Note: the PDK is modified. The flow below ran on IHP SG13G2 with a modified .lib file, in which the cells' delays, pin capacitances and power were randomly rescaled. The results are therefore not those of the original IHP SG13G2. The other PDK files (.lef, .gds, wire RC) are unchanged.

<file path="config.mk">
export PLATFORM = ihp-sg13g2
export DESIGN_NAME = divider
export DESIGN_NICKNAME = d
export VERILOG_FILES = /design/src/rtl/divider.sv
export SDC_FILE = /design/constraint.sdc
export NUM_CORES = 1
export LEC_CHECK = 0
export ABC_AREA = 1
export BUFFER_PORTS_ARGS = -buffer_cell sg13g2_buf_4
export CORE_MARGIN = 20
export CORE_UTILIZATION = 50
export CTS_CLUSTER_DIAMETER = 40
export DETAILED_ROUTE_END_ITERATION = 7
export GPL_TIMING_DRIVEN = 0
export LIB_FILES = /design/modified/sg13g2_stdcell_typ_1p20V_25C.lib
export PLACE_DENSITY_LB_ADDON = 0.1
export SYNTH_ARGS = -nofsm -noshare
export SYNTH_HDL_FRONTEND = slang
export SYNTH_SLANG_ARGS = --single-unit
</file>
<file path="constraint.sdc">
create_clock -name CLK -period 2.7 [get_ports CLK]
set_clock_uncertainty 0.1 [all_clocks]
set_input_delay 0.405 -clock CLK [delete_from_list [all_inputs] [get_ports CLK]]
set_output_delay 0.405 -clock CLK [all_outputs]
set_load 0.01 [all_outputs]
</file>
<file path="src/rtl/divider.sv">
// Sequential unsigned restoring divider producing one quotient bit per clock.
// Its start and busy/valid handshake matches the shift-add multiplier, so the two can be swapped.
module divider #(
  parameter int WIDTH = 32
) (
  input  logic             CLK,
  input  logic             RST,
  input  logic             EN_i,
  input  logic [WIDTH-1:0] DIN1_i,
  input  logic [WIDTH-1:0] DIN2_i,
  output logic             BUSY_o,
  output logic             VALID_o,
  output logic [WIDTH-1:0] QUOT_o,
  output logic [WIDTH-1:0] REM_o,
  output logic             DIVZ_o
);

  localparam int CNT_W = (WIDTH > 2) ? $clog2(WIDTH) : 1;
  localparam logic [CNT_W-1:0] LAST_CNT = CNT_W'(WIDTH - 1);

  typedef enum logic [1:0] {
    S_IDLE = 2'd0,
    S_RUN  = 2'd1,
    S_DONE = 2'd2
  } state_t;

  state_t           r_state;
  logic [WIDTH-1:0] r_q;
  logic [WIDTH-1:0] r_rem;
  logic [WIDTH-1:0] r_div;
  logic [CNT_W-1:0] r_cnt;
  logic             r_busy;
  logic             r_valid;
  logic             r_divz;

  logic [WIDTH:0]   w_shifted;
  logic [WIDTH:0]   w_trial;
  logic             w_borrow;

  // The extra trial bit keeps the subtraction exact when the partial remainder's MSB is set.
  assign w_shifted = {r_rem, r_q[WIDTH-1]};
  assign w_trial   = w_shifted - {1'b0, r_div};
  assign w_borrow  = (w_shifted < {1'b0, r_div});

  always_ff @(posedge CLK) begin
    if (RST) begin
      r_state <= S_IDLE;
      r_q     <= '0;
      r_rem   <= '0;
      r_div   <= '0;
      r_cnt   <= '0;
      r_busy  <= 1'b0;
      r_valid <= 1'b0;
      r_divz  <= 1'b0;
    end else begin
      case (r_state)
        S_IDLE, S_DONE: begin
          if (EN_i) begin
            if (DIN2_i == '0) begin
              r_q     <= '1;
              r_rem   <= DIN1_i;
              r_divz  <= 1'b1;
              r_busy  <= 1'b0;
              r_valid <= 1'b1;
              r_state <= S_DONE;
            end else begin
              r_q     <= DIN1_i;
              r_div   <= DIN2_i;
              r_rem   <= '0;
              r_cnt   <= '0;
              r_divz  <= 1'b0;
              r_busy  <= 1'b1;
              r_valid <= 1'b0;
              r_state <= S_RUN;
            end
          end
        end
        S_RUN: begin
          r_rem <= w_borrow ? w_shifted[WIDTH-1:0] : w_trial[WIDTH-1:0];
          r_q   <= {r_q[WIDTH-2:0], ~w_borrow};
          r_cnt <= r_cnt + 1'b1;
          if (r_cnt == LAST_CNT) begin
            r_busy  <= 1'b0;
            r_valid <= 1'b1;
            r_state <= S_DONE;
          end
        end
        default: begin
          r_busy  <= 1'b0;
          r_valid <= 1'b0;
          r_state <= S_IDLE;
        end
      endcase
    end
  end

  assign BUSY_o  = r_busy;
  assign VALID_o = r_valid;
  assign QUOT_o  = r_q;
  assign REM_o   = r_rem;
  assign DIVZ_o  = r_divz;

endmodule

</file>
<file path="ihp-sg13g2_excerpts/config.mk">
# From ihp-sg13g2/config.mk (excerpt)
# The design's config.mk overrides what is set with ?=.
export DONT_USE_CELLS += \
sg13g2_lgcp_1 \
sg13g2_sighold \
sg13g2_slgcp_1 \
sg13g2_dfrbp_2
export CORE_MARGIN ?= 17.5
export PLACE_DENSITY ?= 0.65
export MIN_ROUTING_LAYER    ?= Metal2
export MAX_ROUTING_LAYER    ?= Metal5
</file>
<file path="ihp-sg13g2_excerpts/tech.lef">
# From ihp-sg13g2/lef/sg13g2_tech.lef (excerpt)
LAYER Metal2
  TYPE ROUTING ;
  DIRECTION VERTICAL ;
  PITCH 0.48 ;
  WIDTH 0.20 ;
END Metal2
LAYER Metal3
  TYPE ROUTING ;
  DIRECTION HORIZONTAL ;
  PITCH 0.42 ;
  WIDTH 0.20 ;
END Metal3
LAYER Metal4
  TYPE ROUTING ;
  DIRECTION VERTICAL ;
  PITCH 0.48 ;
  WIDTH 0.20 ;
END Metal4
LAYER Metal5
  TYPE ROUTING ;
  DIRECTION HORIZONTAL ;
  PITCH 0.42 ;
  WIDTH 0.20 ;
END Metal5
# From ihp-sg13g2/lef/sg13g2_stdcell.lef (excerpt)
SITE CoreSite
  CLASS CORE ;
  SIZE 0.48 BY 3.78 ;
END CoreSite
</file>
<file path="ihp-sg13g2_excerpts/setRC.tcl">
# From ihp-sg13g2/setRC.tcl (excerpt)
# Resistance in kohm and capacitance in pF, per um of wire. Final timing uses extracted values instead.
set_layer_rc -layer Metal2 -resistance 2.53519E-03 -capacitance 1.69121E-04
set_layer_rc -layer Metal3 -resistance 1.54329E-03 -capacitance 1.82832E-04
set_layer_rc -layer Metal4 -resistance 6.31424E-04 -capacitance 1.66454E-04
set_layer_rc -layer Metal5 -resistance 6.84051E-04 -capacitance 8.57431E-05
set_wire_rc -signal -resistance 2.07259E-03 -capacitance 1.73072E-04
set_wire_rc -clock -resistance 2.48603E-03 -capacitance 1.44812E-04
</file>
<file path="ihp-sg13g2_excerpts/modified/cells.lib">
/* Modified .lib (not the original IHP SG13G2 values) */
/* An excerpt, not the whole library; the values are the modified ones that the flow read. It holds,
   for a selection of cell families, the type with the most total area after synthesis of run 1. It
   also covers part of the worst setup path after layout of run 1. Delay tables are given for some
   arcs of that path, cut to the rows and columns near its slews and loads. Of an arc's conditions,
   only those that set its delay on the path are kept. The other tables are samples, cut to their
   first index points. Everything else is left out. */
/* /design/modified/sg13g2_stdcell_typ_1p20V_25C.lib (modified) */
library (sg13g2_stdcell_typ_1p20V_25C) {
  delay_model : table_lookup;
  capacitive_load_unit (1,pf);
  leakage_power_unit : "1pW";
  time_unit : "1ns";
  voltage_unit : "1V";
  nom_voltage : 1.2;
  power_lut_template (POWER_7x7ds1) {
    variable_1 : input_transition_time;
    variable_2 : total_output_net_capacitance;
  }
  lu_table_template (TIMING_DELAY_7x7ds1) {
    variable_1 : input_net_transition;
    variable_2 : total_output_net_capacitance;
  }
  power_lut_template (passive_POWER_7x1ds1) {
    variable_1 : input_transition_time;
  }
  cell (sg13g2_a21oi_1) {
    area : 9.072;
    cell_leakage_power : 97.3055;
    pin (Y) {
      direction : "output";
      function : "!((A1*A2)+B1)";
      timing () {
        related_pin : "A1";
        timing_sense : negative_unate;
        timing_type : combinational;
        cell_rise (TIMING_DELAY_7x7ds1) {
          index_1 ("0.0186, 0.0966");
          index_2 ("0.001, 0.0234");
          values ( \
            "0.0375282, 0.142962", \
            "0.0581182, 0.16893" \
          );
        }
      }
      internal_power () {
        related_pin : "B1";
        rise_power (POWER_7x7ds1) {
          index_1 ("0.0186, 0.0966");
          index_2 ("0.001, 0.0234, 0.039");
          values ( \
            "0.00132287, 0.00158681, 0.00156246", \
            "0.0012878, 0.00144001, 0.00146834" \
          );
        }
      }
    }
    pin (A1) {
      direction : "input";
      capacitance : 0.00319476;
    }
    pin (A2) {
      direction : "input";
      capacitance : 0.00323246;
    }
    pin (B1) {
      direction : "input";
      capacitance : 0.00305099;
    }
  }
  cell (sg13g2_and2_1) {
    area : 9.072;
    cell_leakage_power : 100.455;
    pin (X) {
      direction : "output";
      function : "(A*B)";
      timing () {
        related_pin : "A";
        timing_sense : positive_unate;
        timing_type : combinational;
        cell_rise (TIMING_DELAY_7x7ds1) {
          index_1 ("0.0186, 0.0966");
          index_2 ("0.001, 0.0234, 0.039");
          values ( \
            "0.0629826, 0.128328, 0.169846", \
            "0.0935628, 0.159833, 0.201278" \
          );
        }
      }
    }
    pin (A) {
      direction : "input";
      capacitance : 0.00254256;
    }
    pin (B) {
      direction : "input";
      capacitance : 0.00253612;
    }
  }
  cell (sg13g2_buf_1) {
    area : 7.2576;
    cell_leakage_power : 72.8092;
    pin (X) {
      direction : "output";
      function : "A";
    }
    pin (A) {
      direction : "input";
      capacitance : 0.00228602;
    }
  }
  cell (sg13g2_buf_16) {
    area : 45.36;
    pin (X) {
      direction : "output";
      function : "A";
      timing () {
        related_pin : "A";
        timing_sense : positive_unate;
        timing_type : combinational;
        cell_rise (TIMING_DELAY_7x7ds1) {
          index_1 ("0.0186, 0.0966, 0.174");
          index_2 ("0.001, 0.3744");
          values ( \
            "0.0621263, 0.144236", \
            "0.103907, 0.187341", \
            "0.131009, 0.216681" \
          );
        }
      }
    }
    pin (A) {
      direction : "input";
      capacitance : 0.0172204;
    }
  }
  cell (sg13g2_dfrbpq_1) {
    area : 48.9888;
    cell_leakage_power : 357.361;
    pin (Q) {
      direction : "output";
      function : "IQ";
    }
    pin (CLK) {
      direction : "input";
      capacitance : 0.0034898;
      internal_power () {
        rise_power (passive_POWER_7x1ds1) {
          index_1 ("0.0186, 0.0966, 0.174");
          values ( \
            "0.00806416, 0.00778216, 0.00780144" \
          );
        }
      }
    }
    pin (D) {
      direction : "input";
      capacitance : 0.00178872;
    }
    pin (RESET_B) {
      direction : "input";
      capacitance : 0.00640919;
    }
    ff (IQ,IQN) {
      clear : "RESET_B'";
      clocked_on : "CLK";
      next_state : "D";
    }
  }
  cell (sg13g2_dfrbpq_2) {
    area : 50.8032;
    pin (Q) {
      direction : "output";
      function : "IQ";
      timing () {
        related_pin : "CLK";
        timing_sense : non_unate;
        timing_type : rising_edge;
        cell_rise (TIMING_DELAY_7x7ds1) {
          index_1 ("0.0186, 0.0966, 0.174");
          index_2 ("0.001, 0.0468");
          values ( \
            "0.142357, 0.203358", \
            "0.174274, 0.235267", \
            "0.196108, 0.257088" \
          );
        }
      }
    }
    pin (CLK) {
      direction : "input";
      capacitance : 0.00350162;
    }
    pin (D) {
      direction : "input";
      capacitance : 0.00179333;
    }
    pin (RESET_B) {
      direction : "input";
      capacitance : 0.00646471;
    }
    ff (IQ,IQN) {
      clear : "RESET_B'";
      clocked_on : "CLK";
      next_state : "D";
    }
  }
  cell (sg13g2_inv_1) {
    area : 5.4432;
    cell_leakage_power : 58.593;
    pin (Y) {
      direction : "output";
      function : "!(A)";
      timing () {
        related_pin : "A";
        timing_sense : negative_unate;
        timing_type : combinational;
        cell_rise (TIMING_DELAY_7x7ds1) {
          index_1 ("0.0186, 0.0966");
          index_2 ("0.001, 0.0234");
          values ( \
            "0.0158348, 0.0653706", \
            "0.0306717, 0.0980818" \
          );
        }
      }
    }
    pin (A) {
      direction : "input";
      capacitance : 0.00312552;
    }
  }
  cell (sg13g2_nand2_1) {
    area : 7.2576;
    cell_leakage_power : 89.3702;
    pin (Y) {
      direction : "output";
      function : "!(A*B)";
      timing () {
        related_pin : "A";
        timing_sense : negative_unate;
        timing_type : combinational;
        cell_fall (TIMING_DELAY_7x7ds1) {
          index_1 ("0.0186, 0.0966");
          index_2 ("0.001, 0.0234, 0.039");
          values ( \
            "0.0253254, 0.104279, 0.157822", \
            "0.0444622, 0.139103, 0.193349" \
          );
        }
      }
    }
    pin (A) {
      direction : "input";
      capacitance : 0.00265506;
    }
    pin (B) {
      direction : "input";
      capacitance : 0.00273987;
    }
  }
  cell (sg13g2_nand2b_2) {
    area : 14.5152;
    pin (Y) {
      direction : "output";
      function : "!(!A_N*B)";
      timing () {
        related_pin : "B";
        timing_sense : negative_unate;
        timing_type : combinational;
        cell_fall (TIMING_DELAY_7x7ds1) {
          index_1 ("0.0186, 0.0966, 0.174");
          index_2 ("0.001, 0.0468");
          values ( \
            "0.0230971, 0.108441", \
            "0.0407807, 0.143116", \
            "0.0506045, 0.173254" \
          );
        }
      }
    }
    pin (A_N) {
      direction : "input";
      capacitance : 0.00202371;
    }
    pin (B) {
      direction : "input";
      capacitance : 0.00516641;
    }
  }
  cell (sg13g2_nor2_1) {
    area : 7.2576;
    cell_leakage_power : 67.9973;
    pin (Y) {
      direction : "output";
      function : "!(A+B)";
    }
    pin (A) {
      direction : "input";
      capacitance : 0.00288865;
    }
    pin (B) {
      direction : "input";
      capacitance : 0.00277311;
    }
  }
  cell (sg13g2_nor2b_1) {
    area : 9.072;
    pin (Y) {
      direction : "output";
      function : "!(A+!B_N)";
      timing () {
        related_pin : "A";
        timing_sense : negative_unate;
        timing_type : combinational;
        cell_fall (TIMING_DELAY_7x7ds1) {
          index_1 ("0.0186, 0.0966");
          index_2 ("0.001, 0.0234, 0.039");
          values ( \
            "0.0174919, 0.05897, 0.0865688", \
            "0.0344634, 0.0958304, 0.125826" \
          );
        }
      }
    }
    pin (A) {
      direction : "input";
      capacitance : 0.00277731;
    }
    pin (B_N) {
      direction : "input";
      capacitance : 0.00215263;
    }
  }
  cell (sg13g2_o21ai_1) {
    area : 9.072;
    cell_leakage_power : 124.107;
    pin (Y) {
      direction : "output";
      function : "!((A1+A2)*B1)";
      timing () {
        related_pin : "A1";
        timing_sense : negative_unate;
        timing_type : combinational;
        cell_rise (TIMING_DELAY_7x7ds1) {
          index_1 ("0.0186, 0.0966, 0.174");
          index_2 ("0.001, 0.0234");
          values ( \
            "0.05481, 0.183374", \
            "0.0781856, 0.209946", \
            "0.0933849, 0.232687" \
          );
        }
      }
      internal_power () {
        related_pin : "B1";
        rise_power (POWER_7x7ds1) {
          index_1 ("0.0186, 0.0966");
          index_2 ("0.001, 0.0234");
          values ( \
            "0.00163983, 0.00213711", \
            "0.00149133, 0.00190857" \
          );
        }
      }
    }
    pin (A1) {
      direction : "input";
      capacitance : 0.00354013;
    }
    pin (A2) {
      direction : "input";
      capacitance : 0.00350763;
    }
    pin (B1) {
      direction : "input";
      capacitance : 0.00337011;
    }
  }
  cell (sg13g2_tiehi) {
    area : 7.2576;
    cell_leakage_power : 47.0335;
    pin (L_HI) {
      direction : "output";
      function : "1";
    }
  }
  cell (sg13g2_xnor2_1) {
    area : 14.5152;
    cell_leakage_power : 126.599;
    pin (Y) {
      direction : "output";
      function : "!(A^B)";
      timing () {
        related_pin : "A";
        timing_sense : positive_unate;
        timing_type : combinational;
        when : "B";
        cell_rise (TIMING_DELAY_7x7ds1) {
          index_1 ("0.0186, 0.0966, 0.174");
          index_2 ("0.001, 0.0234, 0.039");
          values ( \
            "0.0590691, 0.114131, 0.149171", \
            "0.0841671, 0.140027, 0.175239", \
            "0.101335, 0.158095, 0.193443" \
          );
        }
      }
    }
    pin (A) {
      direction : "input";
      capacitance : 0.00522826;
    }
    pin (B) {
      direction : "input";
      capacitance : 0.00473213;
    }
  }
}
</file>
Results with the modified .lib:
== Use of the excerpt's cells after synthesis of run 1 ==
{| class="wikitable"
|+ Cells by type
! library cell !! count !! area (sq um)
|-
| dfrbpq_1 || 104 || 5094.8
|-
| a21oi_1 || 165 || 1496.9
|-
| o21ai_1 || 128 || 1161.2
|-
| nor2_1 || 71 || 515.3
|-
| inv_1 || 82 || 446.3
|-
| nand2_1 || 58 || 420.9
|-
| buf_1 || 41 || 297.6
|-
| nor2b_1 || 29 || 263.1
|-
| xnor2_1 || 16 || 232.2
|-
| buf_16 || 2 || 90.7
|-
| and2_1 || 5 || 45.4
|-
| nand2b_2 || 2 || 29.0
|-
| tiehi || 1 || 7.3
|-
| types not in the excerpt (17) || 163 || 1860.5
|-
| all cells || 867 || 11961.3
|}

== Slew, load and delay along the final worst setup path of run 1 ==
Extracted parasitics: loads include the wires, and delays are computed at the effective capacitance, not at the whole load.

* Kind: register to register
* Clock arrival at the launching flip-flop: 0.3455 ns

{| class="wikitable"
|+ Arc by arc
! library cell !! timing arc !! edge in and out !! input wire delay (ns) !! slew at the input (ns) !! fanout !! load (pF) !! cell delay (ns) !! arrival at the output (ns)
|-
| dfrbpq_2 || CLK->Q || rise->rise || 0.0000 || 0.0367 || 4 || 0.0209 || 0.1762 || 0.5217
|-
| xnor2_1 || A->Y || rise->rise || 0.0002 || 0.0463 || 2 || 0.0068 || 0.0823 || 0.6042
|-
| nor2b_2 || B_N->Y || rise->rise || 0.0000 || 0.0692 || 2 || 0.0131 || 0.1111 || 0.7154
|-
| nor2b_2 || A->Y || rise->fall || 0.0002 || 0.0578 || 2 || 0.0141 || 0.0396 || 0.7552
|-
| nand2_2 || A->Y || fall->rise || 0.0002 || 0.0309 || 2 || 0.0068 || 0.0270 || 0.7825
|-
| nand3_1 || A->Y || rise->fall || 0.0000 || 0.0243 || 2 || 0.0100 || 0.0846 || 0.8671
|-
| nand2b_2 || B->Y || fall->rise || 0.0001 || 0.0867 || 2 || 0.0086 || 0.0427 || 0.9099
|-
| nand2b_2 || B->Y || rise->fall || 0.0000 || 0.0331 || 2 || 0.0079 || 0.0397 || 0.9496
|-
| nand3_1 || A->Y || fall->rise || 0.0001 || 0.0324 || 2 || 0.0101 || 0.0479 || 0.9976
|-
| nand3_1 || A->Y || rise->fall || 0.0002 || 0.0536 || 1 || 0.0098 || 0.0932 || 1.0910
|-
| nand2_2 || A->Y || fall->rise || 0.0001 || 0.0879 || 2 || 0.0130 || 0.0503 || 1.1414
|-
| nand2_2 || A->Y || rise->fall || 0.0002 || 0.0397 || 1 || 0.0083 || 0.0423 || 1.1839
|-
| [17 not listed] || - || - || - || - || - || - || - || -
|-
| nand3_1 || A->Y || rise->fall || 0.0001 || 0.0323 || 1 || 0.0059 || 0.0660 || 2.0471
|-
| nand2_2 || A->Y || fall->rise || 0.0000 || 0.0630 || 2 || 0.0095 || 0.0384 || 2.0856
|-
| nand2_2 || A->Y || rise->fall || 0.0001 || 0.0315 || 1 || 0.0056 || 0.0350 || 2.1207
|-
| nand2_2 || A->Y || fall->rise || 0.0000 || 0.0260 || 3 || 0.0412 || 0.0692 || 2.1898
|-
| buf_16 || A->X || rise->rise || 0.0001 || 0.0838 || 2 || 0.0247 || 0.1023 || 2.2922
|-
| buf_16 || A->X || rise->rise || 0.0006 || 0.0256 || 6 || 0.0600 || 0.0782 || 2.3710
|-
| buf_2 || A->X || rise->rise || 0.0004 || 0.0313 || 2 || 0.0150 || 0.0927 || 2.4640
|-
| nand2_1 || A->Y || rise->fall || 0.0003 || 0.0457 || 1 || 0.0060 || 0.0509 || 2.5152
|-
| nor2b_1 || A->Y || fall->rise || 0.0001 || 0.0412 || 1 || 0.0117 || 0.0856 || 2.6009
|-
| nor2b_1 || A->Y || rise->fall || 0.0002 || 0.0908 || 1 || 0.0072 || 0.0498 || 2.6508
|-
| nor2b_2 || A->Y || fall->rise || 0.0001 || 0.0333 || 1 || 0.0064 || 0.0407 || 2.6916
|-
| nor2b_2 || A->Y || rise->fall || 0.0000 || 0.0364 || 1 || 0.0097 || 0.0290 || 2.7206
|}

* Arrival time: 2.7208 ns
* Required time: 2.8510 ns
* Slack: 0.1302 ns

Results with the modified .lib:
==> results.yml, run 1 <==
setup_path:
  startpoint: "REM_o[1]"
  cp_slowest_cell: "sg13g2_dfrbpq_2"
  timing.critical_path.required_ns: 2.85
  worst_path_largest_cell_delay_ns: 0.18
  crit_path_end_kind: "register"
  timing.critical_path.mode_cell: "sg13g2_nand2_2"
  setup.worst_path.class: "reg2reg"
  cp_max_fo: 6
  setup.worst_path.start_class: "register"
  signal_arrival_time_at_the_worst_endpoint_ns: 2.72
  cp_num_buf_inv: 3
  regToRegStartpoint: "REM_o[1]"
  critical-path-top-delay-family: "simple AND/OR/NAND/NOR gates"
synth:
  synthFlopType: "sg13g2_dfrbpq_1"
  synth.top_cell.area_share: 0.426
  post_synthesis_cell_area_sq_mm: 0.0120
  synth_compound_area_frac: 0.275
  yosys-mux-area-fraction: 0
  synth_cell_type_count: 30
  post-synth-top-area-cell: "sg13g2_dfrbpq_1"
  synth_seq_area_share: 0.426
  dominant_combinational_cell_family_by_area_after_synthesis: "compound AO/OA/AOI/OAI gates"
  postSynthAreaPerCell_sq_um: 13.8
  synth_simple_gate_area_frac: 0.187
  ys_warn_count: 1
  postSynthRegisterBits: 104
  post_synth_main_area_contributors: "sg13g2_dfrbpq_1 43%, sg13g2_a21oi_1 13%, sg13g2_o21ai_1 9.7%, sg13g2_nor2_1 4.3%, sg13g2_inv_1 3.7%"
  yosys.area_share.xor_xnor: 0.0267
  post_synth_inst_count: 867
floorplan:
  ioPinCount: 134
  placement_rows: 40
  die_area_sq_mm: 0.0379
  die-height_microns: 195
  start_util: 0.513
  chipWidth_microns: 195
  well_tap_count: 0
  core_area_sq_mm: 0.0233
finish:
  final_nets: 1277
  area.sequential_sq_mm: 0.00510
  multi_input_comb_area_sq_mm: 0.00586
  number_of_antenna_repair_diodes: 0
  drive_gt1_frac: 0.203
  post-route-cell-area_sq_mm: 0.0164
  fin_cells: 1216
  filler_cell_count: 1164
  layout-area-overhead-vs-synth_pct: 37.0
  postLayoutCoreUtil: 0.704
routing:
  via_per_inst: 5.88
  wl_mm: 33.7
  remaining_drc_errors: 0
  routedWlPerCell_microns: 27.7
  antenna_violating_nets_post_route: 0
  route.layer.metal2.wl_mm: 17.1
  routed-via-count: 7144
  drt_pre_antenna_iters: 5
  wl_metal4_mm: 1.84
  initialDrtViolationCount: 462
  wl_metal3_mm: 14.8
pwr:
  cellPowerDensity_mw_per_mm2: 284
  irDropWorstVdd_mv: 6.98
  power.total_mw: 4.65
  power_leakage_nw: 432
worst_hold_path:
  worstHoldPathType: "in2reg"
  worstHoldStart: "DIN2_i[17]"
clock_tree:
  tritoncts_num_sinks: 104
  tritoncts_clock_tree: "done"
  worstSkewPairLatency_ns: 0.35
  ctsHoldBuffers: 0
  cts_buffer_depth: 2
  clkTransAtPathRegs_ns: 0.04
  clk_root_buffer_cell: "sg13g2_buf_8"
  cts-buffers-inserted: 17
  cts_htree_levels: 4
sta:
  slew_viol_final: 0
  finalHoldViolations: 0
  min_period_over_period: 0.952
  worstMarginPinSlew_ns: 0.339
  slew_headroom: 0.865
  max_freq_ghz: 0.389
  pins_over_their_fanout_limit: 1
  setup_violations: 0
  final.min_clock_period_ns: 2.57
  grt_setup_unrepaired: "yes"
  post-route-worst-setup-slack_ns: 0.130
placement:
  place.detailed.hpwl_mm: 27.5
  pre_cts_ws_ns: -0.511
  cell_total_after_placement: 1152
  gpl.final_weighted_congestion: 0.542
  io_buffer_count: 132
  post_dp_cell_area_sq_mm: 0.0150
global_route:
  grt_util_all_layers: 0.117
  grt_start_max_net_pins: 17
  grt_overflow_total: 0
  via_count_of_the_first_global_routing_pass: 6956
  grt_antenna_before_repair: 0
  grt_first_pass_wirelength_mm: 49.8
status:
  run_status: "complete, but fails checks"
  violations: "fanout limit"
run:
  maximum_capacitance_violations: 0
cell usage after synthesis (3+ instances only):
| master | instances |
|---|---|
| sg13g2_inv_1 | 82 |
| sg13g2_a21oi_1 | 165 |
| sg13g2_and2_1 | 5 |
| sg13g2_nor2_1 | 71 |
| sg13g2_nand3_1 | 24 |
| sg13g2_nor2b_2 | 4 |
| sg13g2_inv_4 | 3 |
| sg13g2_dfrbpq_1 | 104 |
| sg13g2_nor4_1 | 6 |
| sg13g2_buf_8 | 5 |
| sg13g2_a21oi_2 | 16 |
| sg13g2_o21ai_1 | 128 |
| sg13g2_buf_1 | 41 |
| sg13g2_nand2_1 | 58 |
| sg13g2_xor2_1 | 6 |
| sg13g2_a21o_1 | 3 |
| sg13g2_nand2_2 | 35 |
| sg13g2_a22oi_1 | 28 |
| sg13g2_xnor2_1 | 16 |
| sg13g2_nand2b_1 | 21 |
| sg13g2_nor2b_1 | 29 |
| sg13g2_a221oi_1 | 4 |
power by group:
group          internal [mW]  switching (mW)  total, mW
Clock                  0.909           0.521       1.43
Combinational          0.624           0.831       1.46
Sequential              1.66          0.0997       1.76
per-layer routing:
| layer | track usage | vias up | share of wire |
|---|---|---|---|
| Metal1 | - | 3626 | - |
| Metal2 | 0.297 | 3226 | 0.51 |
| Metal3 | 0.186 | 292 | 0.44 |
| Metal4 | 0 | 0 | 0.055 |
| Metal5 | 0 | - | 0 |
path summary, 6_finish.rpt:
| kind | to | slack [ns] | cells past startpoint |
|---|---|---|---|
| worst min register to register | r_div[9] | 0.15 | 2 |
| worst max register to register | REM_o[30] | 0.13 | 40 |
| worst max-delay path | REM_o[30] | 0.13 | 40 |
| worst min-delay path | r_div[17] | 0.11 | 3 |
cell type report:
class                      instances  area share
inverter                          85      0.0296
timing repair buffer             221       0.170
multi-input combinational        626       0.358
clock buffer                      25      0.0528
tie                              104      0.0460
buffer                            51      0.0329
sequential                       104       0.311
kinds of logic (layout without fill, tap and decap cells):
| family | count (synthesis) | count (layout) |
|---|---|---|
| AOI/OAI and AO/OA | 344 | 344 |
| xor gates and xnor gates | 22 | 22 |
| buffers and inverters | 136 | 382 |
| DFF | 104 | 104 |
| other | 1 | 104 |
| and+or+nand+nor | 260 | 260 |
placed cells by master (no fill, tap or decap):
master,n
sg13g2_a21o_1,3
sg13g2_a21oi_1,163
sg13g2_a21oi_2,18
sg13g2_a221oi_1,4
sg13g2_a22oi_1,28
sg13g2_and2_1,5
sg13g2_and3_1,1
sg13g2_buf_1,121
sg13g2_buf_16,23
sg13g2_buf_2,4
sg13g2_buf_4,142
sg13g2_buf_8,7
sg13g2_dfrbpq_1,99
sg13g2_dfrbpq_2,5
sg13g2_inv_1,81
sg13g2_inv_4,4
sg13g2_nand2_1,56
sg13g2_nand2_2,37
sg13g2_nand2b_1,21
sg13g2_nand2b_2,2
sg13g2_nand3_1,24
sg13g2_nand4_1,2
sg13g2_nor2_1,70
sg13g2_nor2_2,1
sg13g2_nor2b_1,29
sg13g2_nor2b_2,4
sg13g2_nor3_1,2
sg13g2_nor4_1,6
sg13g2_o21ai_1,128
sg13g2_tiehi,104
sg13g2_xnor2_1,16
sg13g2_xor2_1,6
per-stage QoR:
stage	hold slack, ns	setup TNS (ns)
floorplan	0.129	0
global placement	0.139	0
detailed placement	0.143	-9.87
CTS	0.0976	0
global route	0.0826	-0.578
finish	0.112	0
timing repair:
item,in CTS,in global routing
resized for setup,16,23
endpoints found under the hold margin,0,0
endpoints found under the setup margin,30,31
gates cloned,0,0
setup buffers,12,32
pin swaps,0,6
sequential cells by signal, summed over array words and instances (netlist names):
register  cells
QUOT_o       32
REM_o        32
r_div        32
r_cnt         5
DIVZ_o        1
VALID_o       1
r_state       1
worst min-delay path, cell delays in order:
cell	delay [ns]
sg13g2_buf_4	0.07
sg13g2_inv_1	0.02
sg13g2_a21oi_1	0.04
Power figures use the tool's default switching activity.
==> run 2, diff against run 1 <==
==> constraint.sdc (replaced) <==
create_clock -name CLK -period 2.8 [get_ports CLK]
set_clock_uncertainty 0.1 [all_clocks]
set_input_delay 0.42 -clock CLK [delete_from_list [all_inputs] [get_ports CLK]]
set_output_delay 0.42 -clock CLK [all_outputs]
set_load 0.01 [all_outputs]
Results with the modified .lib:
==> run 2 against run 1 <==
  * The flow still finishes with violations (fanout limit)
  * Design area is 1.7% lower
  * Flip-flop and latch count unchanged
  * Cell count shrank 2.0%
  * Via count down 2.7%
  * Wire length decreased by 1.1%
  * Clock power fell by 3%
  * Die area stayed put
  * Non-clock buffer count shrank 24
  * Maximum frequency shrank 1.8%
  * Critical path type unchanged
==> results.yml, run 2 (synthesized netlist as in run 1, its figures left out) <==
setup_path:
  setup.worst_path.start_class: "register"
  worst_path_largest_cell_delay_ns: 0.19
  setup.worst_path.end: "REM_o[29]"
  regToRegStartpoint: "r_div[0]"
  timing.reg2reg.worst_path_depth: 39
  critical-path-top-delay-family: "simple AND/OR/NAND/NOR gates"
  cp_slowest_cell: "sg13g2_dfrbpq_1"
  cp_max_fo: 8
  signal_arrival_time_at_the_worst_endpoint_ns: 2.76
  regToRegEndpoint: "REM_o[29]"
  setup.worst_path.class: "reg2reg"
  startpoint: "r_div[0]"
  levels_on_crit_path: 39
  timing.critical_path.required_ns: 2.94
  reg2reg_slack_ns: 0.18
  cp_num_buf_inv: 4
  crit_path_end_kind: "register"
  timing.critical_path.mode_cell: "sg13g2_nand2_2"
sta:
  min_period_over_period: 0.935
  finalHoldViolations: 0
  setup_violations: 0
  final.min_clock_period_ns: 2.62
  slew_viol_final: 0
  holdWs_ns: 0.127
  slew_headroom: 0.872
  final.setup.tns_ns: 0
  worstMarginPinSlew_ns: 0.322
  pins_over_their_fanout_limit: 1
  max_freq_ghz: 0.382
global_route:
  grt_first_pass_wirelength_mm: 49.4
  grt_start_max_net_pins: 17
  grt_overflow_total: 0
  grt_busiest_layer: "Metal2"
  routing_usage_on_metal4: 0
  use_metal2: 0.294
  grt_antenna_before_repair: 0
  via_count_of_the_first_global_routing_pass: 6910
  global_route.usage.metal3: 0.185
  grt_util_all_layers: 0.117
floorplan:
  ioPinCount: 134
  die-height_microns: 195
  core_area_sq_mm: 0.0233
  placement_rows: 40
  die_area_sq_mm: 0.0379
  chipWidth_microns: 195
  well_tap_count: 0
  start_util: 0.513
placement:
  place.detailed.hpwl_mm: 27.5
  gpl.final_weighted_congestion: 0.542
  io_buffer_count: 132
  post_dp_cell_area_sq_mm: 0.0150
pwr:
  power_leakage_nw: 443
  power.total_mw: 4.39
  cellPowerDensity_mw_per_mm2: 272
  irDropWorstVdd_mv: 6.58
finish:
  most_common_library_cell_in_the_layout_ignoring_fill_and_taps: "sg13g2_a21oi_1"
  final_nets: 1253
  layout-area-overhead-vs-synth_pct: 34.7
  drive_gt1_frac: 0.201
  number_of_antenna_repair_diodes: 0
  commonest_cells_after_routing_fill_and_taps_aside: "165 x sg13g2_a21oi_1, 142 x sg13g2_buf_4, 128 x sg13g2_o21ai_1"
  post-route-cell-area_sq_mm: 0.0161
clock_tree:
  ctsHoldBuffers: 0
  clk_root_buffer_cell: "sg13g2_buf_8"
  clkTransAtPathRegs_ns: 0.04
  cts_buffer_depth: 2
  tritoncts_clock_tree: "done"
  cts-buffers-inserted: 17
  tritoncts_num_sinks: 104
  cts_htree_levels: 4
  worstSkewPairLatency_ns: 0.35
status:
  violations: "fanout limit"
  run_status: "complete, but fails checks"
run:
  maximum_capacitance_violations: 0
routing:
  drt_pre_antenna_iters: 4
  wl_mm: 33.4
  remaining_drc_errors: 0
  initialDrtViolationCount: 462
  via_per_inst: 5.83
  routedWlPerCell_microns: 28.0
  antenna_violating_nets_post_route: 0
  routed-via-count: 6953
worst_hold_path:
  worstHoldPathType: "in2reg"
[run 2: cell count changes in the layout (fill, tap and decap cells not counted), sizes merged]
| cell | previous run | this run |
|---|---|---|
| buf | 297 | 273 |
[run 2: per-stage QoR]
step                utilization  cells  setup slack [ns]
finish                    0.692   1192             0.183
detailed placement        0.643   1152            -0.411
global route              0.692   1192           -0.0337
floorplan                     -    970             0.645
CTS                       0.682   1177            0.0325
global placement          0.628   1102             0.353
[run 2: worst min path at each step]
stage / from / to / slack (ns) / cells after the start
after CTS: DIN2_i[2] / r_div[2] / 0.11 / 3
after global placement: r_div[16] / r_div[16] / 0.14 / 2
after global routing: DIN2_i[24] / r_div[24] / 0.1 / 3
final: DIN2_i[2] / r_div[2] / 0.13 / 3
after floorplan: r_div[5] / r_div[5] / 0.13 / 2
after detailed placement: r_div[9] / r_div[9] / 0.14 / 2
[run 2: metal layers]
metal   share of wire  wire length, microns
Metal5         0.0012                    41
Metal4          0.045                  1510
Metal3           0.44                 14600
Metal2           0.51                 17200
[run 2: layout make-up]
type	count	area, sq um
fill	1184	7190
tie	104	755
clock buffer	25	865
timing repair buffer	197	2520
inverter	85	481
sequential	104	5100
buffer	51	539
multi-input combinational	626	5850
[run 2: report_power, final]
group          switching [mW]  total [mW]  internal (mW)
clock                   0.499        1.38          0.877
combinational           0.776        1.31          0.538
sequential             0.0953        1.70           1.60
[run 2: repair_timing]
| action | CTS | global route |
|---|---|---|
| cloned | 0 | 0 |
| setup buffers | 0 | 15 |
| pin swaps | 0 | 3 |
| endpoints found under the setup margin | 30 | 28 |
| resized for setup | 11 | 15 |
[run 2: tightest hold or removal path, delay by kind of cell]
kind                   cells  cell delay (ns)
AO/OA/AOI/OAI              1             0.04
buffers and inverters      2             0.08
==> run 3, diff against run 2 <==
--- a/config.mk
+++ b/config.mk
@@ -14,6 +14,8 @@
 export GPL_TIMING_DRIVEN = 0
 export LIB_FILES = /design/modified/sg13g2_stdcell_typ_1p20V_25C.lib
 export PLACE_DENSITY_LB_ADDON = 0.1
+export REMOVE_ABC_BUFFERS = 1
+export SLEW_MARGIN = 0
 export SYNTH_ARGS = -nofsm -noshare
 export SYNTH_HDL_FRONTEND = slang
 export SYNTH_SLANG_ARGS = --single-unit
Results with the modified .lib:
==> run 3 against run 2 <==
  * The run still ends with fanout limit unresolved
  * Via count decreased by 4.7%
  * Core utilization decreased by 1.9 points
  * Worst setup slack improved by 0.017 ns
  * Count of clock-buffer cells in the layout unchanged
  * Critical path depth increased by 1
  * Flip-flop and latch count unchanged
  * Register-to-register slack improved by 0.02 ns
  * First-iteration DRC count decreased by 18%
  * Die area unchanged
  * Critical path type unchanged
==> results.yml, run 3 (synthesized netlist as in run 1, its figures left out) <==
status:
  run_status: "complete, but fails checks"
  violations: "fanout limit"
clock_tree:
  clkTransAtPathRegs_ns: 0.04
  clk_root_buffer_cell: "sg13g2_buf_8"
  cts-buffers-inserted: 17
  cts_buffer_depth: 2
  tritoncts_clock_tree: "done"
  tritoncts_num_sinks: 104
  worstSkewPairLatency_ns: 0.35
  cts_htree_levels: 4
  ctsHoldBuffers: 0
floorplan:
  die-height_microns: 195
  chipWidth_microns: 195
  placement_rows: 40
  start_util: 0.513
  core_area_sq_mm: 0.0233
  ioPinCount: 134
  die_area_sq_mm: 0.0379
  well_tap_count: 0
finish:
  number_of_antenna_repair_diodes: 0
  multi_input_comb_area_sq_mm: 0.00584
  postLayoutCoreUtil: 0.672
  drive_gt1_frac: 0.204
  layout-area-overhead-vs-synth_pct: 30.9
  final_nets: 1220
  filler_cell_count: 1213
  commonest_cells_after_routing_fill_and_taps_aside: "165 x sg13g2_a21oi_1, 145 x sg13g2_buf_4, 128 x sg13g2_o21ai_1"
  area.sequential_sq_mm: 0.00510
  post-route-cell-area_sq_mm: 0.0157
  most_common_library_cell_in_the_layout_ignoring_fill_and_taps: "sg13g2_a21oi_1"
global_route:
  grt_util_all_layers: 0.110
  via_count_of_the_first_global_routing_pass: 6591
  grt_first_pass_wirelength_mm: 47.1
  grt_overflow_total: 0
  grt_start_max_net_pins: 17
  grt_antenna_before_repair: 0
setup_path:
  setup.worst_path.start_class: "register"
  worst_path_largest_cell_delay_ns: 0.19
  cp_max_fo: 8
  timing.reg2reg.worst_path_depth: 40
  crit_path_end_kind: "register"
  setup.worst_path.class: "reg2reg"
  signal_arrival_time_at_the_worst_endpoint_ns: 2.74
  timing.critical_path.required_ns: 2.94
  cp_slowest_cell: "sg13g2_dfrbpq_2"
  timing.critical_path.mode_cell: "sg13g2_nand2_2"
routing:
  routedWlPerCell_microns: 27.1
  initialDrtViolationCount: 378
  via_per_inst: 5.72
  remaining_drc_errors: 0
  routed-via-count: 6625
  antenna_violating_nets_post_route: 0
  wl_mm: 31.4
  drt_pre_antenna_iters: 4
sta:
  worstMarginPinSlew_ns: 0.329
  slew_headroom: 0.869
  finalHoldViolations: 0
  final.setup.tns_ns: 0
  pins_over_their_fanout_limit: 1
  final.min_clock_period_ns: 2.60
  setup_violations: 0
  slew_viol_final: 0
  min_period_over_period: 0.928
  max_freq_ghz: 0.385
pwr:
  irDropWorstVdd_mv: 6.03
  cellPowerDensity_mw_per_mm2: 268
  power_leakage_nw: 460
  power.total_mw: 4.20
placement:
  gpl.final_weighted_congestion: 0.544
  post_dp_cell_area_sq_mm: 0.0147
  io_buffer_count: 133
  place.detailed.hpwl_mm: 25.0
run:
  maximum_capacitance_violations: 0
worst_hold_path:
  worstHoldPathType: "in2reg"
  whs_path_depth: 3
run 3: metal layers:
layer / vias up / global-route usage / wire length [microns] / part of all wire
Metal1: 3495 / - / - / -
Metal2: 2971 / 0.274 / 16300 / 0.52
Metal3: 157 / 0.177 / 14100 / 0.45
Metal4: 2 / 0 / 944 / 0.030
Metal5: - / 0 / 5 / 0.00016
run 3: metrics by stage:
| stage | setup slack [ns] | hold WS, ns | cells |
|---|---|---|---|
| 2_1_floorplan | 0.309 | 0.129 | 919 |
| 3_3_place_gp | -1.28 | 0.137 | 1052 |
| 3_5_place_dp | -0.223 | 0.139 | 1132 |
| 4_1_cts | 0.0193 | 0.0898 | 1157 |
| 5_1_grt | -0.00659 | 0.101 | 1159 |
| 6_report | 0.200 | 0.126 | 1159 |
run 3: path summary, 6_finish.rpt:
path	startpoint	end	slack (ns)
max	QUOT_o[31]	REM_o[0]	0.20
min	DIN2_i[3]	r_div[3]	0.13
max reg2reg	QUOT_o[31]	REM_o[0]	0.20
min reg2reg	r_div[5]	r_div[5]	0.15
run 3: what timing repair did:
item                                    4_1_cts  5_1_grt
setup buffers                                 0        2
gates resized for setup                       9       20
endpoints found under the setup margin       22       49
run 3: final cells by class:
type	instances	share of cell area
inverters	85	0.0307
tie cells	104	0.0482
multi-input cells	626	0.373
clock buffers	25	0.0553
repair buffers	215	0.167
flip-flops and latches	104	0.326
run 3: worst max-delay path, delay by kind of cell, from the launching register on:
kind / cells / cell delay [ns]
DFF: 1 / 0.19
and+or+nand+nor: 34 / 1.68
buffers and inverters: 3 / 0.37
AOI/OAI and AO/OA: 3 / 0.15
run 3: where the power goes:
| group | internal, mW | switching, mW |
|---|---|---|
| combinational | 0.424 | 0.703 |
| sequential | 1.60 | 0.0925 |
| clock | 0.876 | 0.501 |
| total | 2.90 | 1.30 |
